Note: the PDK is modified. The flow below ran on ASAP7 with modified .lib files, in which the cells' delays, pin capacitances and power were randomly rescaled. The results are therefore not those of the original ASAP7. The other PDK files (.lef, .gds, wire RC) are unchanged.

[config.mk]
export PLATFORM = asap7
export DESIGN_NAME = axis_dac_spi_6ch_flat
export DESIGN_NICKNAME = d
export VERILOG_FILES = /design/src/rtl/axis_dac_spi_6ch_if.sv /design/src/rtl/axis_dac_spi_6ch.sv /design/src/flat_wrapper.sv
export SDC_FILE = /design/constraint.sdc
export NUM_CORES = 1
export LEC_CHECK = 0
export BC_NLDM_LIB_FILES = /design/modified/asap7sc7p5t_AO_RVT_FF_nldm_211120.lib /design/modified/asap7sc7p5t_INVBUF_RVT_FF_nldm_220122.lib /design/modified/asap7sc7p5t_OA_RVT_FF_nldm_211120.lib /design/modified/asap7sc7p5t_SIMPLE_RVT_FF_nldm_211120.lib /design/modified/asap7sc7p5t_SEQ_RVT_FF_nldm_220123.lib
export BUFFER_PORTS_ARGS = -buffer_cell BUFx2_ASAP7_75t_R
export CORE_ASPECT_RATIO = 1.4
export CORE_MARGIN = 3
export CORE_UTILIZATION = 55
export CORNER = BC
export CTS_BUF_LIST = BUFx4_ASAP7_75t_R
export DETAILED_ROUTE_END_ITERATION = 8
export PLACE_DENSITY = 0.8
export RECOVER_POWER = 50
export SYNTH_ARGS = -nofsm -noshare
export SYNTH_HDL_FRONTEND = slang
export SYNTH_SLANG_ARGS = --single-unit
[constraint.sdc]
# times in ps, capacitances in fF
create_clock -name a_clk -period 300 [get_ports a_clk]
set_clock_uncertainty 10 [all_clocks]
set_input_delay 45 -clock a_clk [delete_from_list [all_inputs] [get_ports a_clk]]
set_output_delay 45 -clock a_clk [all_outputs]
set_load 0.5 [all_outputs]
[src/rtl/axis_dac_spi_6ch_if.sv]
// rtl/axis_dac_spi_6ch_if.sv - six-channel SQ31 sample handshake bundle
// Lane i carries channel i+1 (X, Y, Z, U, A, B).
interface axis_dac_spi_6ch_if;
  logic [5:0][31:0] tdata;
  logic [5:0]       tvalid;
  logic [5:0]       tready;

  modport master (output tdata, output tvalid, input tready);
  modport slave  (input tdata, input tvalid, output tready);
endinterface

[src/rtl/axis_dac_spi_6ch.sv]
// rtl/axis_dac_spi_6ch.sv - six-lane SQ31-to-DAC SPI transmitter with shared SCLK/SYNC_N/LDAC_N
// Optional power-up control-register frame: AXIS_DAC_SPI_INIT_EN.
module axis_dac_spi_6ch #(
  parameter int SCLK_DIV = 2,
  parameter int SYNC_GAP = 4,
  parameter int LDAC_W   = 2,
  parameter int DAC_BITS = 20
) (
  input  logic                a_clk,
  input  logic                a_reset,
  axis_dac_spi_6ch_if.slave   s_axis,
  output logic                dac_sclk,
  output logic                dac_sync_n,
  output logic [5:0]          dac_sdi,
  output logic                dac_ldac_n,
  output logic                busy,
  output logic [31:0]         frame_count
);

  localparam int WORD_W  = DAC_BITS + 4;
  localparam int BIT_LEN = 2 * SCLK_DIV;
  localparam int CNT_W   = 16;
  localparam int BIT_W   = $clog2(WORD_W);
  localparam logic signed [32:0] CODE_MAX = (33'sd1 <<< (DAC_BITS - 1)) - 33'sd1;
  localparam logic signed [32:0] CODE_MIN = -(33'sd1 <<< (DAC_BITS - 1));

  typedef enum logic [2:0] {
`ifdef AXIS_DAC_SPI_INIT_EN
    ST_INIT,
`endif
    ST_IDLE,
    ST_LOAD,
    ST_SHIFT,
    ST_GAP,
    ST_LDAC
  } state_t;

`ifdef AXIS_DAC_SPI_INIT_EN
  localparam state_t RST_STATE = ST_INIT;
  localparam logic [WORD_W-1:0] INIT_WORD = WORD_W'(24'h200012);
  logic r_init_frame;
`else
  localparam state_t RST_STATE = ST_IDLE;
`endif

  state_t                   r_state;
  state_t                   w_state_nxt;
  logic [CNT_W-1:0]         r_cnt;
  logic [BIT_W-1:0]         r_bit;
  logic [5:0][WORD_W-1:0]   r_shift;
  logic [5:0][31:0]         r_chan;
  logic [5:0][31:0]         w_sel;
  logic [31:0]              r_frame_count;
  logic                     w_bit_end;
  logic                     w_gap_end;
  logic                     w_ldac_end;

  // Round to nearest (add half an LSB), arithmetic shift, clamp to the signed code range.
  function automatic logic [DAC_BITS-1:0] sq31_to_code(input logic [31:0] v);
    logic signed [32:0] w_sum;
    logic signed [32:0] w_shr;
    w_sum = $signed({v[31], v}) + 33'sh800;
    w_shr = w_sum >>> 12;
    if (w_shr > CODE_MAX)
      sq31_to_code = {1'b0, {(DAC_BITS-1){1'b1}}};
    else if (w_shr < CODE_MIN)
      sq31_to_code = {1'b1, {(DAC_BITS-1){1'b0}}};
    else
      sq31_to_code = w_shr[DAC_BITS-1:0];
  endfunction

  assign w_bit_end  = (r_cnt == CNT_W'(BIT_LEN - 1));
  assign w_gap_end  = (r_cnt == CNT_W'(SYNC_GAP - 1));
  assign w_ldac_end = (r_cnt == CNT_W'(LDAC_W - 1));

  always_comb begin
    for (int i = 0; i < 6; i++)
      w_sel[i] = s_axis.tvalid[i] ? s_axis.tdata[i] : r_chan[i];
  end

  always_ff @(posedge a_clk) begin
    if (a_reset) r_state <= RST_STATE;
    else         r_state <= w_state_nxt;
  end

  always_comb begin
    w_state_nxt = r_state;
    case (r_state)
`ifdef AXIS_DAC_SPI_INIT_EN
      ST_INIT:  w_state_nxt = ST_SHIFT;
`endif
      ST_IDLE:  if (|s_axis.tvalid) w_state_nxt = ST_LOAD;
      ST_LOAD:  w_state_nxt = ST_SHIFT;
      ST_SHIFT: if (w_bit_end && r_bit == '0) w_state_nxt = ST_GAP;
      ST_GAP: begin
        if (w_gap_end) begin
`ifdef AXIS_DAC_SPI_INIT_EN
          w_state_nxt = r_init_frame ? ST_IDLE : ST_LDAC;
`else
          w_state_nxt = ST_LDAC;
`endif
        end
      end
      ST_LDAC:  if (w_ldac_end) w_state_nxt = ST_IDLE;
      default:  w_state_nxt = ST_IDLE;
    endcase
  end

  always_ff @(posedge a_clk) begin
    if (a_reset) begin
      r_cnt         <= '0;
      r_bit         <= '0;
      r_shift       <= '0;
      r_chan        <= '0;
      r_frame_count <= '0;
`ifdef AXIS_DAC_SPI_INIT_EN
      r_init_frame  <= 1'b0;
`endif
    end else begin
      case (r_state)
`ifdef AXIS_DAC_SPI_INIT_EN
        ST_INIT: begin
          for (int i = 0; i < 6; i++) r_shift[i] <= INIT_WORD;
          r_cnt        <= '0;
          r_bit        <= BIT_W'(WORD_W - 1);
          r_init_frame <= 1'b1;
        end
`endif
        ST_LOAD: begin
          for (int i = 0; i < 6; i++) begin
            if (s_axis.tvalid[i]) r_chan[i] <= s_axis.tdata[i];
            r_shift[i] <= {4'b0001, sq31_to_code(w_sel[i])};
          end
          r_cnt <= '0;
          r_bit <= BIT_W'(WORD_W - 1);
`ifdef AXIS_DAC_SPI_INIT_EN
          r_init_frame <= 1'b0;
`endif
        end
        ST_SHIFT: begin
          if (w_bit_end) begin
            r_cnt <= '0;
            r_bit <= r_bit - 1'b1;
            for (int i = 0; i < 6; i++) r_shift[i] <= {r_shift[i][WORD_W-2:0], 1'b0};
          end else begin
            r_cnt <= r_cnt + 1'b1;
          end
        end
        ST_GAP:  r_cnt <= w_gap_end ? '0 : r_cnt + 1'b1;
        ST_LDAC: begin
          if (w_ldac_end) begin
            r_cnt         <= '0;
            r_frame_count <= r_frame_count + 1'b1;
          end else begin
            r_cnt <= r_cnt + 1'b1;
          end
        end
        default: r_cnt <= '0;
      endcase
    end
  end

  // SDI is launched with the first low half of each bit; the DAC samples on the falling edge.
  always_comb begin
    dac_sdi = '0;
    if (r_state == ST_SHIFT)
      for (int i = 0; i < 6; i++) dac_sdi[i] = r_shift[i][WORD_W-1];
  end

  assign dac_sclk      = (r_state == ST_SHIFT) && (r_cnt >= CNT_W'(SCLK_DIV));
  assign dac_sync_n    = (r_state != ST_SHIFT);
  assign dac_ldac_n    = (r_state != ST_LDAC);
  assign busy          = (r_state != ST_IDLE);
  assign frame_count   = r_frame_count;
  assign s_axis.tready = (r_state == ST_LOAD) ? s_axis.tvalid : 6'b0;

endmodule

[src/flat_wrapper.sv]
// flat-port wrapper written by rule: the top's interface ports become plain ports
module axis_dac_spi_6ch_flat 
#(
  parameter int SCLK_DIV = 2,
  parameter int SYNC_GAP = 4,
  parameter int LDAC_W   = 2,
  parameter int DAC_BITS = 20
)
  (a_clk, a_reset, dac_sclk, dac_sync_n, dac_sdi, dac_ldac_n, busy, frame_count, s_axis_tdata, s_axis_tvalid, s_axis_tready);
  axis_dac_spi_6ch_if s_axis_i ();
  input  logic a_clk;
  input  logic a_reset;
  output logic dac_sclk;
  output logic dac_sync_n;
  output logic [5:0] dac_sdi;
  output logic dac_ldac_n;
  output logic busy;
  output logic [31:0] frame_count;
  input wire logic [$bits(s_axis_i.tdata)-1:0] s_axis_tdata;
  input wire logic [$bits(s_axis_i.tvalid)-1:0] s_axis_tvalid;
  output wire logic [$bits(s_axis_i.tready)-1:0] s_axis_tready;
  assign s_axis_i.tdata = s_axis_tdata;
  assign s_axis_i.tvalid = s_axis_tvalid;
  assign s_axis_tready = s_axis_i.tready;
  axis_dac_spi_6ch #(.SCLK_DIV(SCLK_DIV), .SYNC_GAP(SYNC_GAP), .LDAC_W(LDAC_W), .DAC_BITS(DAC_BITS)) u_core (.a_clk(a_clk), .a_reset(a_reset), .s_axis(s_axis_i), .dac_sclk(dac_sclk), .dac_sync_n(dac_sync_n), .dac_sdi(dac_sdi), .dac_ldac_n(dac_ldac_n), .busy(busy), .frame_count(frame_count));
endmodule
[asap7_excerpts/config.mk]
# Some lines of asap7/config.mk
# The design's config.mk overrides what is set with ?=.
export DONT_USE_CELLS          = *x1p*_ASAP7* *xp*_ASAP7*
export DONT_USE_CELLS          += SDF* ICG*
export IO_PLACER_H             ?= M4
export IO_PLACER_V             ?= M5
export MIN_ROUTING_LAYER       ?= M2
export MIN_CLK_ROUTING_LAYER   ?= M4
export MAX_ROUTING_LAYER       ?= M7
[asap7_excerpts/tech.lef]
# Some lines of asap7/lef/asap7_tech_1x_201209.lef
LAYER M1
  TYPE ROUTING ;
  DIRECTION VERTICAL ;
  PITCH 0.036 ;
  WIDTH 0.018 ;
END M1
LAYER M2
  TYPE ROUTING ;
  DIRECTION HORIZONTAL ;
  WIDTH 0.018 ;
  PITCH 0.045 0.036 ;
END M2
LAYER M3
  TYPE ROUTING ;
  DIRECTION VERTICAL ;
  PITCH 0.036 ;
  WIDTH 0.018 ;
END M3
LAYER M4
  TYPE ROUTING ;
  DIRECTION HORIZONTAL ;
  PITCH 0.048 ;
  WIDTH 0.024 ;
END M4
LAYER M5
  TYPE ROUTING ;
  DIRECTION VERTICAL ;
  PITCH 0.048 ;
  WIDTH 0.024 ;
END M5
LAYER M6
  TYPE ROUTING ;
  DIRECTION HORIZONTAL ;
  PITCH 0.064 ;
  WIDTH 0.032 ;
END M6
LAYER M7
  TYPE ROUTING ;
  DIRECTION VERTICAL ;
  PITCH 0.064 ;
  WIDTH 0.032 ;
  TYPE ROUTING ;
  DIRECTION VERTICAL ;
END M7
# Some lines of asap7/lef/asap7sc7p5t_28_R_1x_220121a.lef
SITE asap7sc7p5t
  CLASS CORE ;
  SIZE 0.054 BY 0.270 ;
END asap7sc7p5t
[asap7_excerpts/setRC.tcl]
# Some lines of asap7/setRC.tcl
# kohm/um and fF/um, for estimates until the routed wires are extracted.
set_layer_rc -layer M2 -resistance 4.62311E-02 -capacitance 1.84542E-01
set_layer_rc -layer M3 -resistance 3.63251E-02 -capacitance 1.53955E-01
set_layer_rc -layer M4 -resistance 2.03083E-02 -capacitance 1.89434E-01
set_layer_rc -layer M5 -resistance 1.93005E-02 -capacitance 1.71593E-01
set_layer_rc -layer M6 -resistance 1.18619E-02 -capacitance 1.76146E-01
set_layer_rc -layer M7 -resistance 1.25311E-02 -capacitance 1.47030E-01
set_wire_rc -signal -resistance 3.23151E-02 -capacitance 1.73323E-01
set_wire_rc -clock -resistance 5.13971E-02 -capacitance 1.44549E-01
[asap7_excerpts/modified/cells.lib]
/* modified .lib: these are not the original PDK's values */
/* Excerpt of the modified library that the flow read. It holds, for a selection of cell families,
   the type with the most total area after synthesis of run 1. Some cells of the worst setup path
   after layout of run 1 are included. Delay tables are given for some arcs of that path, cut to the
   rows and columns near its slews and loads. The other tables are samples, cut to their first index
   points. All files have the units and conditions of the first. Everything else is left out. */
/* /design/modified/asap7sc7p5t_AO_RVT_FF_nldm_211120.lib (modified) */
library (asap7sc7p5t_AO_RVT_FF_nldm_211120) {
  delay_model : table_lookup;
  capacitive_load_unit (1,ff);
  leakage_power_unit : "1pW";
  time_unit : "1ps";
  voltage_unit : "1V";
  nom_voltage : 0.77;
  lu_table_template (delay_template_7x7_x1) {
    variable_1 : input_net_transition;
    variable_2 : total_output_net_capacitance;
  }
  cell (AO21x1_ASAP7_75t_R) {
    area : 0.08748;
    leakage_power () {
      value : 95.9577;
    }
    pin (Y) {
      direction : output;
      function : "(A1 * A2) + (B)";
      timing () {
        related_pin : "A1";
        timing_sense : positive_unate;
        timing_type : combinational;
        cell_rise (delay_template_7x7_x1) {
          index_1 ("5, 10");
          index_2 ("0.72, 1.44");
          values ( \
            "13.5361, 16.0332", \
            "14.4999, 17.0011" \
          );
        }
      }
    }
    pin (A1) {
      direction : input;
      capacitance : 0.589008;
    }
    pin (A2) {
      direction : input;
      capacitance : 0.602464;
    }
    pin (B) {
      direction : input;
      capacitance : 0.60274;
    }
  }
}
/* /design/modified/asap7sc7p5t_INVBUF_RVT_FF_nldm_220122.lib (modified) */
library (asap7sc7p5t_INVBUF_RVT_FF_nldm_211120) {
  lu_table_template (delay_template_7x7_x1) {
    variable_1 : input_net_transition;
    variable_2 : total_output_net_capacitance;
  }
  cell (BUFx2_ASAP7_75t_R) {
    area : 0.0729;
    leakage_power () {
      value : 94.8067;
    }
    pin (Y) {
      direction : output;
      function : "A";
    }
    pin (A) {
      direction : input;
      capacitance : 0.536649;
    }
  }
  cell (BUFx3_ASAP7_75t_R) {
    area : 0.08748;
    pin (Y) {
      direction : output;
      function : "A";
      timing () {
        related_pin : "A";
        timing_sense : positive_unate;
        timing_type : combinational;
        cell_rise (delay_template_7x7_x1) {
          index_1 ("5, 10, 20");
          index_2 ("1.44, 2.88, 5.76");
          values ( \
            "11.5991, 13.2707, 16.1685", \
            "13.1278, 14.7776, 17.6644", \
            "15.8255, 17.495, 20.3944" \
          );
        }
      }
    }
    pin (A) {
      direction : input;
      capacitance : 0.644967;
    }
  }
  cell (INVx1_ASAP7_75t_R) {
    area : 0.04374;
    leakage_power () {
      value : 34.5732;
    }
    pin (Y) {
      direction : output;
      function : "!A";
      timing () {
        related_pin : "A";
        timing_sense : negative_unate;
        timing_type : combinational;
        cell_rise (delay_template_7x7_x1) {
          index_1 ("5, 10, 20");
          index_2 ("0.72, 1.44, 2.88");
          values ( \
            "5.40546, 7.46082, 11.4855", \
            "6.94372, 9.21103, 13.2176", \
            "9.12066, 12.1323, 16.878" \
          );
        }
      }
    }
    pin (A) {
      direction : input;
      capacitance : 0.540136;
    }
  }
}
/* /design/modified/asap7sc7p5t_OA_RVT_FF_nldm_211120.lib (modified) */
library (asap7sc7p5t_OA_RVT_FF_nldm_211120) {
  lu_table_template (delay_template_7x7_x1) {
    variable_1 : input_net_transition;
    variable_2 : total_output_net_capacitance;
  }
  power_lut_template (power_template_7x7_x1) {
    variable_1 : input_transition_time;
    variable_2 : total_output_net_capacitance;
  }
  cell (OA211x2_ASAP7_75t_R) {
    area : 0.11664;
    leakage_power () {
      value : 92.2908;
    }
    pin (Y) {
      direction : output;
      function : "(A1 * B * C) + (A2 * B * C)";
      timing () {
        related_pin : "A1";
        timing_sense : positive_unate;
        timing_type : combinational;
        cell_rise (delay_template_7x7_x1) {
          index_1 ("5, 10, 20");
          index_2 ("1.44, 2.88");
          values ( \
            "20.327, 23.3557", \
            "21.8176, 24.7459", \
            "24.6877, 27.687" \
          );
        }
      }
      internal_power () {
        related_pin : "C";
        when : "(!A1 * A2 * B)";
        rise_power (power_template_7x7_x1) {
          index_1 ("5, 10");
          index_2 ("1.44, 2.88, 5.76");
          values ( \
            "0.157216, 0.161326, 0.167652", \
            "0.155758, 0.159729, 0.166109" \
          );
        }
      }
    }
    pin (A1) {
      direction : input;
      capacitance : 0.524931;
    }
    pin (A2) {
      direction : input;
      capacitance : 0.553306;
    }
    pin (B) {
      direction : input;
      capacitance : 0.423906;
    }
    pin (C) {
      direction : input;
      capacitance : 0.433843;
    }
  }
}
/* /design/modified/asap7sc7p5t_SIMPLE_RVT_FF_nldm_211120.lib (modified) */
library (asap7sc7p5t_SIMPLE_RVT_FF_nldm_250407) {
  lu_table_template (delay_template_7x7) {
    variable_1 : input_net_transition;
    variable_2 : total_output_net_capacitance;
  }
  power_lut_template (power_template_7x7) {
    variable_1 : input_transition_time;
    variable_2 : total_output_net_capacitance;
  }
  cell (AND2x2_ASAP7_75t_R) {
    area : 0.08748;
    pin (Y) {
      direction : output;
      function : "(A * B)";
      timing () {
        related_pin : "B";
        timing_sense : positive_unate;
        timing_type : combinational;
        cell_rise (delay_template_7x7) {
          index_1 ("10, 20");
          index_2 ("1.44, 2.88, 5.76");
          values ( \
            "21.4499, 24.8006, 30.6048", \
            "25.0232, 28.3721, 34.2038" \
          );
        }
      }
    }
    pin (A) {
      direction : input;
      capacitance : 0.627735;
    }
    pin (B) {
      direction : input;
      capacitance : 0.640482;
    }
  }
  cell (AND3x1_ASAP7_75t_R) {
    area : 0.08748;
    cell_leakage_power : 76.0891;
    leakage_power () {
      value : 76.0891;
    }
    pin (Y) {
      direction : output;
      function : "(A * B * C)";
    }
    pin (A) {
      direction : input;
      capacitance : 0.725187;
    }
    pin (B) {
      direction : input;
      capacitance : 0.679816;
    }
    pin (C) {
      direction : input;
      capacitance : 0.716413;
    }
  }
  cell (AND4x2_ASAP7_75t_R) {
    area : 0.11664;
    pin (Y) {
      direction : output;
      function : "(A * B * C * D)";
      timing () {
        related_pin : "D";
        timing_sense : positive_unate;
        timing_type : combinational;
        cell_rise (delay_template_7x7) {
          index_1 ("5, 10");
          index_2 ("2.88, 5.76, 11.52");
          values ( \
            "39.6156, 46.7541, 58.7846", \
            "40.4523, 47.5882, 59.6198" \
          );
        }
      }
    }
    pin (A) {
      direction : input;
      capacitance : 0.729101;
    }
    pin (B) {
      direction : input;
      capacitance : 0.681143;
    }
    pin (C) {
      direction : input;
      capacitance : 0.678617;
    }
    pin (D) {
      direction : input;
      capacitance : 0.698299;
    }
  }
  cell (AND5x1_ASAP7_75t_R) {
    area : 0.11664;
    pin (Y) {
      direction : output;
      function : "(A * B * C * D * E)";
      timing () {
        related_pin : "E";
        timing_sense : positive_unate;
        timing_type : combinational;
        cell_rise (delay_template_7x7) {
          index_1 ("20, 40");
          index_2 ("5.76, 11.52, 23.04");
          values ( \
            "60.1785, 81.4989, 122.349", \
            "62.1881, 83.5813, 124.431" \
          );
        }
      }
    }
    pin (A) {
      direction : input;
      capacitance : 0.628017;
    }
    pin (B) {
      direction : input;
      capacitance : 0.578353;
    }
    pin (C) {
      direction : input;
      capacitance : 0.576785;
    }
    pin (D) {
      direction : input;
      capacitance : 0.576427;
    }
    pin (E) {
      direction : input;
      capacitance : 0.62205;
    }
  }
  cell (NAND2x1_ASAP7_75t_R) {
    area : 0.08748;
    cell_leakage_power : 82.5158;
    leakage_power () {
      value : 82.5158;
    }
    pin (Y) {
      direction : output;
      function : "(!A) + (!B)";
      timing () {
        related_pin : "A";
        timing_sense : negative_unate;
        timing_type : combinational;
        cell_rise (delay_template_7x7) {
          index_1 ("5, 10, 20");
          index_2 ("0.72, 1.44, 2.88");
          values ( \
            "10.3141, 12.9771, 18.1536", \
            "12.494, 15.1729, 20.3846", \
            "16.3514, 19.5389, 24.9561" \
          );
        }
      }
      internal_power () {
        related_pin : "B";
        rise_power (power_template_7x7) {
          index_1 ("5, 10, 20");
          index_2 ("0.72, 1.44");
          values ( \
            "0.163165, 0.178392", \
            "0.148816, 0.162027", \
            "0.143743, 0.151647" \
          );
        }
      }
    }
    pin (A) {
      direction : input;
      capacitance : 1.19767;
    }
    pin (B) {
      direction : input;
      capacitance : 1.19941;
    }
  }
  cell (NOR2x1_ASAP7_75t_R) {
    area : 0.08748;
    cell_leakage_power : 43.1205;
    leakage_power () {
      value : 43.1205;
    }
    pin (Y) {
      direction : output;
      function : "(!A * !B)";
      timing () {
        related_pin : "A";
        timing_sense : negative_unate;
        timing_type : combinational;
        cell_rise (delay_template_7x7) {
          index_1 ("5, 10, 20");
          index_2 ("0.72, 1.44, 2.88");
          values ( \
            "7.34494, 9.38989, 13.3896", \
            "8.66425, 10.7745, 14.7941", \
            "10.3639, 12.8799, 17.3464" \
          );
        }
      }
    }
    pin (A) {
      direction : input;
      capacitance : 1.00228;
    }
    pin (B) {
      direction : input;
      capacitance : 1.01585;
    }
  }
  cell (OR3x1_ASAP7_75t_R) {
    area : 0.08748;
    cell_leakage_power : 71.3506;
    leakage_power () {
      value : 71.3506;
    }
    pin (Y) {
      direction : output;
      function : "(A) + (B) + (C)";
      timing () {
        related_pin : "A";
        timing_sense : positive_unate;
        timing_type : combinational;
        cell_rise (delay_template_7x7) {
          index_1 ("5, 10, 20");
          index_2 ("0.72, 1.44, 2.88");
          values ( \
            "9.18669, 11.1008, 14.6885", \
            "10.4808, 12.3974, 15.992", \
            "12.2485, 14.1927, 17.8365" \
          );
        }
      }
    }
    pin (A) {
      direction : input;
      capacitance : 0.581789;
    }
    pin (B) {
      direction : input;
      capacitance : 0.545736;
    }
    pin (C) {
      direction : input;
      capacitance : 0.575179;
    }
  }
  cell (XNOR2x2_ASAP7_75t_R) {
    area : 0.16038;
    cell_leakage_power : 223.829;
    leakage_power () {
      value : 223.829;
    }
    pin (Y) {
      direction : output;
      function : "(A * B) + (!A * !B)";
      timing () {
        related_pin : "B";
        timing_sense : non_unate;
        timing_type : combinational;
        cell_rise (delay_template_7x7) {
          index_1 ("10, 20");
          index_2 ("1.44, 2.88, 5.76");
          values ( \
            "32.622, 36.0211, 42.1215", \
            "36.5735, 39.9705, 46.0755" \
          );
        }
      }
    }
    pin (A) {
      direction : input;
      capacitance : 0.919904;
    }
    pin (B) {
      direction : input;
      capacitance : 0.862189;
    }
  }
}
/* /design/modified/asap7sc7p5t_SEQ_RVT_FF_nldm_220123.lib (modified) */
library (asap7sc7p5t_SEQ_RVT_FF_nldm_220123) {
  lu_table_template (delay_template_7x7) {
    variable_1 : input_net_transition;
    variable_2 : total_output_net_capacitance;
  }
  power_lut_template (passive_power_template_7x1) {
    variable_1 : input_transition_time;
  }
  cell (DFFHQNx1_ASAP7_75t_R) {
    area : 0.2916;
    leakage_power () {
      value : 161.247;
    }
    pin (QN) {
      direction : output;
      function : "IQN";
    }
    pin (CLK) {
      direction : input;
      capacitance : 0.475029;
      internal_power () {
        when : "(!D * !QN)";
        fall_power (passive_power_template_7x1) {
          index_1 ("5, 10, 20");
          values ( \
            "0.379568, 0.376504, 0.373777" \
          );
        }
      }
    }
    pin (D) {
      direction : input;
      capacitance : 0.565429;
    }
    ff (IQN,IQNN) {
      clocked_on : "CLK";
      next_state : "!D";
    }
  }
  cell (DFFHQNx2_ASAP7_75t_R) {
    area : 0.30618;
    pin (QN) {
      direction : output;
      function : "IQN";
      timing () {
        related_pin : "CLK";
        timing_sense : non_unate;
        timing_type : rising_edge;
        cell_rise (delay_template_7x7) {
          index_1 ("5, 10, 20, 40");
          index_2 ("2.88, 5.76");
          values ( \
            "35.8782, 40.9761", \
            "37.1768, 42.2933", \
            "39.3242, 44.4202", \
            "42.4472, 47.5426" \
          );
        }
      }
    }
    pin (CLK) {
      direction : input;
      capacitance : 0.474983;
    }
    pin (D) {
      direction : input;
      capacitance : 0.565613;
    }
    ff (IQN,IQNN) {
      clocked_on : "CLK";
      next_state : "!D";
    }
  }
}
Results with the modified .lib:
==> Use of the excerpt's cells after synthesis of run 1 <==
{ "synth_cells_by_type": {"columns": ["lib_cell", "count", "total_area_um2"], "rows": [
  ["DFFHQNx1", 326, 95.062],
  ["NAND2x1", 292, 25.544],
  ["OA211x2", 161, 18.779],
  ["AO21x1", 173, 15.134],
  ["BUFx2", 162, 11.810],
  ["OR3x1", 133, 11.635],
  ["NOR2x1", 123, 10.760],
  ["AND3x1", 103, 9.010],
  ["INVx1", 163, 7.130],
  ["AND2x2", 78, 6.823],
  ["XNOR2x2", 38, 6.094],
  ["BUFx3", 11, 0.962],
  ["AND5x1", 5, 0.583],
  ["AND4x2", 3, 0.350],
  ["types not in the excerpt (27)", 548, 70.057],
  ["all cells", 2319, 289.734]
]} }

==> Cell delays on the worst setup path of the routed design of run 1 <==
Loads are pin plus wire capacitance. Wire resistance can move a delay away from a plain table lookup.
{ "layout_launch": {"path_type": "register to register", "launch_clk_at_ps": 76.0} }
{ "layout_path_arcs": {"columns": ["lib_cell", "arc", "edge_in_out", "input_wire_delay_ps", "in_slew_ps", "fanout", "output_load_fF", "arc_delay_ps"], "rows": [
  ["DFFHQNx2", "CLK -> QN", "rise -> rise", 0.0, 13.0, 3, 3.35, 38.5],
  ["BUFx2", "A -> Y", "rise -> rise", 0.1, 18.2, 1, 0.91, 15.7],
  ["BUFx3", "A -> Y", "rise -> rise", 0.1, 6.3, 2, 1.85, 12.4],
  ["BUFx3", "A -> Y", "rise -> rise", 0.1, 7.1, 2, 1.86, 12.7],
  ["BUFx3", "A -> Y", "rise -> rise", 0.1, 7.1, 1, 1.04, 11.8],
  ["AND4x2", "D -> Y", "rise -> rise", 0.1, 5.5, 4, 6.69, 47.6],
  ["AND3x1", "B -> Y", "rise -> rise", 2.9, 40.4, 2, 1.86, 35.2],
  ["AND5x1", "E -> Y", "rise -> rise", 0.2, 22.1, 1, 1.01, 42.8],
  ["XNOR2x2", "B -> Y", "rise -> rise", 0.1, 18.3, 1, 0.95, 34.7],
  ["AND2x2", "B -> Y", "rise -> rise", 0.1, 11.2, 1, 0.60, 19.9]
]} }
{ "layout_capture": {"t_arrival_ps": 351.4, "t_required_ps": 358.4, "slack_ps": 7.0} }

Results with the modified .lib:
==> key figures, run 1 <==
Global route
  – Vias in the first global route: between 20,000 and 25,000
  – First-pass GRT wire length: 10.34 mm
  – GRT overflow: 0
  – GRT Overall Usage: 0.09060
  – Pin count of the biggest net entering global routing: 75

Power and ir drop
  – PD cells: 16,650 nW/um2
  – Sw frac: 0.4745
  – Sw Pwr: roughly 0.0026 W
  – Total power: 0.005450 W
  – Int Pwr: approximately 0.0029 W
  – Sequential Power Share: 0.309
  – Leak Pwr: 229.5 nW
  – Power share of the clock group: 0.179
  – Gate power share: 0.512
  – Peak VDD IR: between 0.007 and 0.008 V

Timing
  – Slew Viols, Final: 0
  – Slew @ Worst Pin: approximately 160 ps
  – Fin. Hold Viols: 0
  – Hold slack: between 6 and 7 ps
  – RSZ-0062 raised after global routing: no
  – # setup viols final: 0
  – Fmax: 3.413 GHz
  – Slew margin rel.: 0.5095
  – Tcrit/Tclk final: 0.9766
  – Final min period: 293.0 ps

Detailed routing
  – M3 wire length: roughly 3.5 mm
  – Vias post-DR: between 20,000 and 25,000
  – WL M4: between 600 and 700 um
  – DRT Pass-1 Iters: 5
  – Post-route ant nets: 0
  – Drt total wl: 6.698 mm
  – DR vias/cell: 7.859
  – DRC: 0
  – Drt wl/cell: 2.331 um
  – WL M2: approximately 2.3 mm
  – Initial DRC Count: ~530

Setup path
  – Worst EP required: 358 ps
  – Top cell by count, worst path: BUFx3
  – Largest delay share family, worst path: simple AND/OR/NAND/NOR gates
  – Worst-path fanout max: 4
  – CP Cell Sequence: BUFx2 > BUFx3 > BUFx3 > BUFx3 > AND4x2 > AND3x1 > AND5x1 > XNOR2x2 > AND2x2
  – Worst Path Buf+Inv: 4
  – CP Capture Type: register
  – CP Class: reg2reg
  – Crit path launch type: register
  – Critical Path AT: roughly 350 ps
  – Crit-path max cell delay: between 40 and 50 ps
  – CP max stage cell: AND4x2

CTS
  – # H-tree levels: 2
  – Root Driver: BUFx4
  – Worst-Skew Late Latency: slightly below 80 ps
  – Clock Path Buffers: 3
  – Worst-path clk slew: 14 ps
  – CTS tree: built
  – Sink Count: between 300 and 400
  – Total CTS buffers: 55

Synth
  – Synth warnings: 1
  – Post-synthesis xor/xnor area fraction: 0.03543
  – Yosys cell types: a little over 40
  – Largest family of logic cells by synthesized area: simple AND/OR/NAND/NOR gates
  – Yosys reg bits: approximately 330
  – Adder-Cell Fraction of Synth Area: 0
  – FFs w/ async S/R, synth: 0
  – Predominant post-synthesis flop cell: DFFHQNx1
  – Post-synthesis simple-gate area fraction: 0.2932
  – Post-Syn Instances: between 2,000 and 2,500
  – Cell area after synthesis: 289.7 um2
  – Sequential area share after synthesis: 0.3281
  – Compound-Gate Fraction of Synth Area: 0.2720
  – Syn_area_per_cell: 0.1249 um2
  – Syn Nets: 2,519

Layout
  – FF+latch area: 95.11 um2
  – Multi-input gate area: about 170 um2
  – Area growth syn-to-layout: 12.98%
  – Fin nets: 2,842
  – Fillers: about 2,700
  – Ant. Diodes: 0
  – Share of cells above drive strength 1: 0.3742

Floorplanning
  – Die area: between 800 and 900 um2
  – # rows: just under 100
  – Initial core utilization: 0.5607
  – Chip height: approximately 33 um
  – Core area: around 520 um2
  – Top Ports: around 250
  – Die extent in x: between 20 and 30 um

Status
  – Outcome: finished, final reports clean

Min path
  – HP Class: in2reg

Place
  – GP Congestion: around 0.59
  – I/O Buffers: about 180
  – HPWL Detailed: 4.807 mm

Flow run
  – Maxcap violations: 0
## synthesized netlist by cell type (42+ instances only)
master | instances | area share
DFFHQNx1 | 326 | 0.33
NAND2x1 | 292 | 0.088
AO21x1 | 173 | 0.052
INVx1 | 163 | 0.025
BUFx2 | 162 | 0.041
OA211x2 | 161 | 0.065
OR3x1 | 133 | 0.040
NOR2x1 | 123 | 0.037
AND3x1 | 103 | 0.031
AND2x2 | 78 | 0.024
OA21x2 | 75 | 0.026
AO32x1 | 64 | 0.026
OR2x2 | 53 | 0.016
OAI21x1 | 42 | 0.017
## cell families (layout without fill, tap and decap cells)
logic type / after synthesis / in the layout
buffers and inverters: 341 / 697
AO/OA/AOI/OAI: 673 / 673
flip-flops: 326 / 326
AND/OR/NAND/NOR: 915 / 915
XOR/XNOR: 64 / 64
## through the flow
stage	util	instance area, um2	worst slack, ps	cells	setup TNS, ps
final	0.6335	327.3	7.008	2873	0
after global routing	0.6335	327.3	0.3950	2873	0
after CTS	0.6299	325.5	1.233	2849	0
after detailed placement	0.6019	311.0	-0.6213	2676	-0.9273
after global placement	0.6019	311.0	0.9796	2676	0
after floorplan	-	289.7	5.899	2319	0
## layout make-up
class,instances,share of cell area
Clock buffer,55,0.01715
Timing Repair Buffer,444,0.1132
Clock inverter,35,0.005612
Sequential cell,326,0.2905
Multi-Input combinational cell,1652,0.5337
Tap cell,198,0.01764
Inverter,163,0.02218
## routing by layer
layer | vias to the layer above | GRT usage | part of all wire
M7 | - | 0 | 0
M6 | 0 | 0 | 0
M5 | 6 | 0.02517 | 0.039
M4 | 209 | 0.02925 | 0.10
M3 | 1230 | 0.1968 | 0.52
M2 | 12230 | 0.1858 | 0.34
M1 | 8907 | - | -
## timing repair
| item | in CTS | in global routing |
|---|---|---|
| resized for setup | 16 | 18 |
| setup buffers | 14 | 15 |
| endpoints found under the setup margin | 14 | 55 |
| gates cloned | 0 | 2 |
| hold buffers | 69 | 7 |
| endpoints found under the hold margin | 48 | 7 |
| pin swaps | 7 | 9 |
## power groups by stage
stage / logic, W / registers, W / clock network (W)
2_1_floorplan: 0.00226 / 0.00167 / 0
3_3_place_gp: 0.00260 / 0.00170 / 0
3_5_place_dp: 0.00264 / 0.00171 / 0
4_1_cts: 0.00273 / 0.00169 / 0.000980
5_1_grt: 0.00293 / 0.00171 / 0.00104
6_report: 0.00279 / 0.00169 / 0.000974
## worst paths after layout
path	from	to	slack [ps]	depth (start not counted)
setup reg to reg	u_core.r_state[1]$_SDFFE_PP0P_	u_core.frame_count[20]$_SDFFE_PP0P_	7	9
setup / recovery	u_core.r_state[1]$_SDFFE_PP0P_	u_core.frame_count[20]$_SDFFE_PP0P_	7	9
hold / removal	s_axis_tdata[186]	u_core.r_chan[186]$_SDFFE_PP0P_	6	4
hold reg to reg	u_core.r_shift[5]$_SDFFE_PP0P_	u_core.r_shift[5]$_SDFFE_PP0P_	20	1
## worst min-delay path, stage by stage
cell	delay (ps)
BUFx2	11
NAND2x1	11
NAND2x1	12
OA211x2	24
## cells in the final DEF (no fill, tap or decap), types with 5 or more instances in the layout
cell / count
NOR2x1: 122
XOR2x2: 26
INVx2: 17
OR5x1: 10
BUFx3: 133
AO221x1: 27
XNOR2x2: 38
OR4x1: 39
NOR3x1: 7
AO22x1: 12
BUFx6f: 29
NAND2x1: 290
DFFHQNx1: 323
NAND3x1: 33
INVx3: 5
AND2x2: 76
AND4x1: 30
OA211x2: 161
OR2x2: 53
BUFx4: 56
AND4x2: 6
AO31x2: 18
INVx1: 175
BUFx2: 277
AOI211x1: 29
AO21x1: 172
AOI21x1: 27
AO32x1: 64
OAI22x1: 13
AND3x1: 102
OAI21x1: 42
AOI22x1: 17
OA21x2: 75
OR3x1: 133
## sequential cells by signal (all words and copies together) (netlist names)
| name | count |
|---|---|
| u_core.frame_count | 32 |
| u_core.r_shift | 144 |
| u_core.r_bit | 5 |
| u_core.r_cnt | 16 |
| u_core.r_chan | 126 |
| u_core.r_state | 3 |
No activity file was read; power rests on OpenSTA's default activity.
==> run 2, diff against run 1 <==
--- a/config.mk
+++ b/config.mk
@@ -9,11 +9,11 @@
 export BUFFER_PORTS_ARGS = -buffer_cell BUFx2_ASAP7_75t_R
 export CORE_ASPECT_RATIO = 1.4
 export CORE_MARGIN = 3
-export CORE_UTILIZATION = 55
+export CORE_UTILIZATION = 60
 export CORNER = BC
 export CTS_BUF_LIST = BUFx4_ASAP7_75t_R
 export DETAILED_ROUTE_END_ITERATION = 8
-export PLACE_DENSITY = 0.8
+export PLACE_DENSITY = 0.83
 export RECOVER_POWER = 50
 export SYNTH_ARGS = -nofsm -noshare
 export SYNTH_HDL_FRONTEND = slang
==> constraint.sdc (replaced) <==
# times in ps, capacitances in fF
create_clock -name a_clk -period 305 [get_ports a_clk]
set_clock_uncertainty 10 [all_clocks]
set_input_delay 45.75 -clock a_clk [delete_from_list [all_inputs] [get_ports a_clk]]
set_output_delay 45.75 -clock a_clk [all_outputs]
set_load 0.5 [all_outputs]
Results with the modified .lib:
==> run 2 against run 1 <==
Against the previous run: worst setup slack worse by 3.7 ps; global-route usage rose by 0.54 points; clock-buffer cell count is 2 higher; cell count fell by 1.0%; flip-flop and latch count did not move; utilization increased by 5.0 points; sequential power barely moved; largest cell class unchanged.
==> key figures, run 2 (synthesis gave the netlist of run 1 again) <==
Status
  – Outcome: finished, final reports clean

Power and ir drop
  – Sw frac: 0.4768
  – Sequential Power Share: 0.312
  – Int Pwr: 0.002781 W
  – Sw Pwr: between 0.002 and 0.003 W
  – Gate power share: 0.504
  – Leak Pwr: around 230 nW
  – Total power: roughly 0.0053 W
  – Peak VDD IR: 0.008127 V
  – PD cells: roughly 16,000 nW/um2
  – Power share of the clock group: 0.184

Setup path
  – Crit path launch type: register
  – Top cell by count, worst path: AND4x1
  – Worst R2R Setup Slack: around 3.3 ps
  – Worst EP required: approximately 360 ps
  – CP max stage cell: AND4x1
  – Largest delay share family, worst path: simple AND/OR/NAND/NOR gates
  – CP Class: reg2reg
  – Critical Path AT: between 300 and 400 ps
  – Worst-path fanout max: 4
  – Worst Path Buf+Inv: 1
  – CP Capture Type: register
  – CP Cell Sequence: AND4x1 > BUFx2 > AND4x1 > AND3x1 > AND5x1 > XNOR2x2 > AND2x2
  – Crit-path max cell delay: ~50 ps

Layout
  – Fin nets: roughly 2,800
  – Fillers: 2,413
  – Multi-input gate area: 174.8 um2
  – Post-route cell area: between 300 and 400 um2
  – Finished Core Util: 0.6834
  – Max reg flops: approximately 140
  – Ant. Diodes: 0
  – FF+latch area: approximately 95 um2
  – Most frequent cells in the layout: DFFHQNx1 (324), NAND2x1 (289), BUFx2 (267)
  – Share of cells above drive strength 1: 0.3641
  – Area growth syn-to-layout: 12.06%
  – Commonest non-fill, non-tap cell in the layout: DFFHQNx1
  – Most flop-heavy register: u_core.r_shift

Global route
  – GRT overflow: 0
  – Pin count of the biggest net entering global routing: 95
  – First-pass GRT wire length: between 10 and 15 mm
  – Vias in the first global route: 21,100
  – GRT Overall Usage: 0.09604

Detailed routing
  – DRT Pass-1 Iters: 6
  – Initial DRC Count: about 770
  – DR vias/cell: 7.865
  – DRC: 0
  – Vias post-DR: between 20,000 and 25,000
  – Drt total wl: 6.567 mm
  – Drt wl/cell: 2.310 um
  – Post-route ant nets: 0

CTS
  – # H-tree levels: 2
  – Sink Count: about 330
  – Worst-path clk slew: ~13 ps
  – Worst-Skew Late Latency: ~76 ps
  – CTS tree: built
  – Clock Path Buffers: 3
  – Root Driver: BUFx4
  – Total CTS buffers: between 50 and 60

Timing
  – RSZ-0062 raised after global routing: yes
  – Setup TNS: 0 ps
  – Slew margin rel.: 0.3055
  – # setup viols final: 0
  – Slew Viols, Final: 0
  – Tcrit/Tclk final: 0.9891
  – Fin. Hold Viols: 0
  – Slew @ Worst Pin: around 220 ps
  – Setup WS post-layout: between 3 and 4 ps
  – Fmax: about 3.3 GHz
  – Final min period: between 300 and 400 ps

Min path
  – HP Class: in2reg

Flow run
  – Maxcap violations: 0

Floorplanning
  – Initial core utilization: 0.6099
  – Chip height: ~32 um
  – Die area: between 700 and 800 um2
  – Top Ports: roughly 250
  – Core area: around 480 um2
  – Die extent in x: between 20 and 25 um
  – # rows: 95

Place
  – I/O Buffers: between 150 and 200
  – Placed instance area: between 300 and 400 um2
  – Setup slack at placement: between 1.5 and 2 ps
  – GP Congestion: approximately 0.57
  – HPWL Detailed: 4.764 mm
## run 2: area by class of cell
| type | count | area share |
|---|---|---|
| timing repair buffer | 411 | 0.1047 |
| clock buffer | 57 | 0.01792 |
| clock inverter | 44 | 0.006916 |
| sequential | 326 | 0.2929 |
| multi-input combinational | 1652 | 0.5383 |
| tap | 190 | 0.01706 |
| inverter | 163 | 0.02227 |
## run 2: worst paths after layout
kind                                    start                             endpoint  cells after the start
min                         s_axis_tdata[177]      u_core.r_chan[177]$_SDFFE_PP0P_                      3
max               u_core.r_cnt[14]$_SDFF_PP0_  u_core.frame_count[20]$_SDFFE_PP0P_                      7
max reg2reg       u_core.r_cnt[14]$_SDFF_PP0_  u_core.frame_count[20]$_SDFFE_PP0P_                      7
min reg2reg  u_core.r_shift[105]$_SDFFE_PP0P_     u_core.r_shift[105]$_SDFFE_PP0P_                      1
## run 2: power groups by stage
| stage | sequential (W) | clock (W) | combinational, W |
|---|---|---|---|
| floorplan | 0.00164 | 0 | 0.00223 |
| global placement | 0.00168 | 0 | 0.00255 |
| detailed placement | 0.00169 | 0 | 0.00259 |
| CTS | 0.00166 | 0.000985 | 0.00266 |
| global route | 0.00168 | 0.00104 | 0.00281 |
| finish | 0.00166 | 0.000978 | 0.00268 |
## run 2: timing repair
item | 4_1_cts | 5_1_grt
hold buffers | 63 | 7
setup buffers | 9 | 9
gates cloned | 1 | 0
endpoints found under the setup margin | 14 | 13
resized for setup | 17 | 9
hold endpoints to repair | 42 | 7
pin swaps | 5 | 5
## run 2: stage by stage
| stage | hold WS, ps | instances |
|---|---|---|
| 2_1_floorplan | 18.85 | 2319 |
| 3_3_place_gp | 19.87 | 2653 |
| 3_5_place_dp | 20.08 | 2653 |
| 4_1_cts | 0.1541 | 2827 |
| 5_1_grt | 0.1402 | 2843 |
| 6_report | 6.804 | 2843 |
## run 2: worst min-delay path: cells and delay by family
kind,cells,cell delay [ps]
AO/OA/AOI/OAI,2,41
buffers and inverters,1,13
## run 2: routing by layer
metal / wire, um / global-route usage / vias up
M1: - / - / 8851
M2: 2252 / 0.1968 / 12120
M3: 3384 / 0.2082 / 1206
M4: 670 / 0.03108 / 182
M5: 260 / 0.02686 / 0
M6: 0 / 0 / 0
M7: 0 / 0 / -
==> run 3, diff against run 2 <==
--- a/config.mk
+++ b/config.mk
@@ -7,7 +7,7 @@
 export LEC_CHECK = 0
 export BC_NLDM_LIB_FILES = /design/modified/asap7sc7p5t_AO_RVT_FF_nldm_211120.lib /design/modified/asap7sc7p5t_INVBUF_RVT_FF_nldm_220122.lib /design/modified/asap7sc7p5t_OA_RVT_FF_nldm_211120.lib /design/modified/asap7sc7p5t_SIMPLE_RVT_FF_nldm_211120.lib /design/modified/asap7sc7p5t_SEQ_RVT_FF_nldm_220123.lib
 export BUFFER_PORTS_ARGS = -buffer_cell BUFx2_ASAP7_75t_R
-export CORE_ASPECT_RATIO = 1.4
+export CORE_ASPECT_RATIO = 0.7
 export CORE_MARGIN = 3
 export CORE_UTILIZATION = 60
 export CORNER = BC
@@ -15,6 +15,7 @@
 export DETAILED_ROUTE_END_ITERATION = 8
 export PLACE_DENSITY = 0.83
 export RECOVER_POWER = 50
+export SETUP_SLACK_MARGIN = 15.0
 export SYNTH_ARGS = -nofsm -noshare
 export SYNTH_HDL_FRONTEND = slang
 export SYNTH_SLANG_ARGS = --single-unit
==> constraint.sdc (replaced) <==
# times in ps, capacitances in fF
create_clock -name a_clk -period 305 [get_ports a_clk]
set_clock_uncertainty 10 [all_clocks]
set_input_delay 45.75 -clock a_clk [delete_from_list [all_inputs] [get_ports a_clk]]
set_output_delay 45.75 -clock a_clk [all_outputs]
set_load 5 [all_outputs]
Results with the modified .lib:
==> run 3 against run 2 <==
Against the previous run: clock-buffer cell count down 2; power about the same; register-to-register slack better by 8 ps; first-iteration DRC count down 27%; cell count down 2.2%; largest power group unchanged; worst setup slack better by 8.0 ps; clock power down 4.9%; hold slack worse by 1.6 ps; sequential share of layout area up 0.28 points.
==> key figures, run 3 (synthesis gave the netlist of run 1 again) <==
Status
  – Outcome: finished, final reports clean

Detailed routing
  – WL M2: 2.504 mm
  – Initial DRC Count: between 500 and 600
  – Uppermost layer routed: M6
  – Vias post-DR: between 20,000 and 25,000
  – WL M4: ~900 um
  – DRC: 0
  – Drt wl/cell: ~2.4 um
  – M3 wire length: approximately 3 mm
  – Drt total wl: around 6.7 mm
  – DRT Pass-1 Iters: 4
  – Post-route ant nets: 0
  – DR vias/cell: around 8.2

Layout
  – Area growth syn-to-layout: 11.01%
  – Fin nets: around 2,800
  – Commonest non-fill, non-tap cell in the layout: DFFHQNx1
  – Most flop-heavy register: u_core.r_shift
  – Finished Core Util: 0.6788
  – Ant. Diodes: 0
  – Max reg flops: 144
  – Share of cells above drive strength 1: 0.3620
  – Most frequent cells in the layout: DFFHQNx1 (324), NAND2x1 (290), BUFx2 (256)
  – Post-route cell area: 321.6 um2
  – Fin cells: around 2,800

Power and ir drop
  – Gate power share: 0.513
  – Sequential Power Share: 0.312
  – Peak VDD IR: between 0.006 and 0.007 V
  – Int Pwr: approximately 0.0028 W
  – Leak Pwr: roughly 220 nW
  – PD cells: 16,520 nW/um2
  – Sw frac: 0.4793
  – Power share of the clock group: 0.175
  – Sw Pwr: around 0.0025 W

Setup path
  – Worst EP required: ~360 ps
  – Crit-path max cell delay: roughly 50 ps
  – Worst-path fanout max: 11
  – CP Class: reg2reg
  – Largest delay share family, worst path: simple AND/OR/NAND/NOR gates
  – CP max stage cell: AND4x2
  – Critical Path AT: between 300 and 400 ps
  – CP Cell Sequence: AND4x2 > AND4x2 > NAND3x1 > OR5x1 > XNOR2x2 > AND2x2
  – Crit path launch type: register
  – Worst Path Buf+Inv: 0
  – CP Capture Type: register
  – Top cell by count, worst path: AND4x2

Min path
  – HP Class: in2reg

Timing
  – Final min period: between 200 and 300 ps
  – Setup TNS: 0 ps
  – # setup viols final: 0
  – Fin. Hold Viols: 0
  – RSZ-0062 raised after global routing: yes
  – Slew @ Worst Pin: about 130 ps
  – Slew Viols, Final: 0
  – Slew margin rel.: 0.5809
  – Fmax: approximately 3.4 GHz
  – Tcrit/Tclk final: 0.9628
  – Setup WS post-layout: around 11 ps

Place
  – I/O Buffers: about 180
  – GP Congestion: around 0.59
  – HPWL Detailed: approximately 4.8 mm
  – Setup slack at placement: between 2 and 2.5 ps
  – Cells after DPL: between 2,000 and 3,000
  – Placed instance area: 307.0 um2

Global route
  – First-pass GRT wire length: between 10 and 15 mm
  – Pin count of the biggest net entering global routing: a little over 60
  – Vias in the first global route: approximately 21,000
  – GRT Overall Usage: 0.09770
  – GRT overflow: 0

CTS
  – Sink Count: 326
  – # H-tree levels: 2
  – Clock Path Buffers: 3
  – Total CTS buffers: 55
  – Root Driver: BUFx4
  – CTS tree: built
  – Worst-Skew Late Latency: about 74 ps
  – Worst-path clk slew: roughly 13 ps

Floorplanning
  – # rows: between 60 and 70
  – Core area: about 470 um2
  – Die area: ~800 um2
  – Chip height: 24.39 um
  – Top Ports: about 250
  – Initial core utilization: 0.6115
  – Die extent in x: approximately 32 um

Flow run
  – Maxcap violations: 0
run 3: changes by cell type in the layout (fill, tap and decap cells not counted), moves of 2 or more:
cell    before  now
BUFx4       57   55
BUFx3      111  101
INVx3        6    2
AND4x1      34   29
BUFx2      267  256
AND4x2       2    7
INVx1      184  170
run 3: cell type report:
cell class	count	area, um2
multi-input cells	1652	174.9
fillers	2489	152.2
flip-flops and latches	326	95.09
repair buffers	390	32.43
inverters	163	7.261
clock buffers	55	5.613
well taps	168	4.899
clock inverters	27	1.400
run 3: final timing paths:
kind	from	end	slack, ps	cells after the start
max	u_core.r_cnt[14]$_SDFF_PP0_	u_core.frame_count[23]$_SDFFE_PP0P_	11	6
min	s_axis_tdata[54]	u_core.r_chan[54]$_SDFFE_PP0P_	5	3
max reg2reg	u_core.r_cnt[14]$_SDFF_PP0_	u_core.frame_count[23]$_SDFFE_PP0P_	11	6
min reg2reg	u_core.r_shift[5]$_SDFFE_PP0P_	u_core.r_shift[5]$_SDFFE_PP0P_	20	1
run 3: layer usage:
layer | up-vias | GRT usage
M7 | - | 0
M6 | 0 | 0
M5 | 4 | 0.02706
M4 | 226 | 0.03093
M3 | 1570 | 0.1829
M2 | 12290 | 0.2350
M1 | 8790 | -
run 3: metrics by stage:
stage	hold slack [ps]	power, W
final	5.172	0.005314
after global routing	0.3769	0.005537
after CTS	0.7472	0.005285
after detailed placement	20.02	0.004276
after global placement	19.49	0.004224
after floorplan	18.85	0.003891
run 3: worst min-delay path: stages:
cell,delay [ps]
BUFx2,12
AO21x1,18
OA211x2,24
run 3: timing repair:
action	4_1_cts	5_1_grt
endpoints found under the setup margin	17	53
resized for setup	36	21
pin swaps	9	9
hold buffers	56	1
endpoints found under the hold margin	34	1
gates cloned	1	1
setup buffers	15	11
run 3: power by group through the flow:
stage	combinational (W)	sequential (W)	clock, W
3_3_place_gp	0.00255	0.00167	0
5_1_grt	0.00286	0.00168	0.000993
6_report	0.00272	0.00166	0.000930
4_1_cts	0.00269	0.00166	0.000934
3_5_place_dp	0.00259	0.00168	0
2_1_floorplan	0.00225	0.00164	0
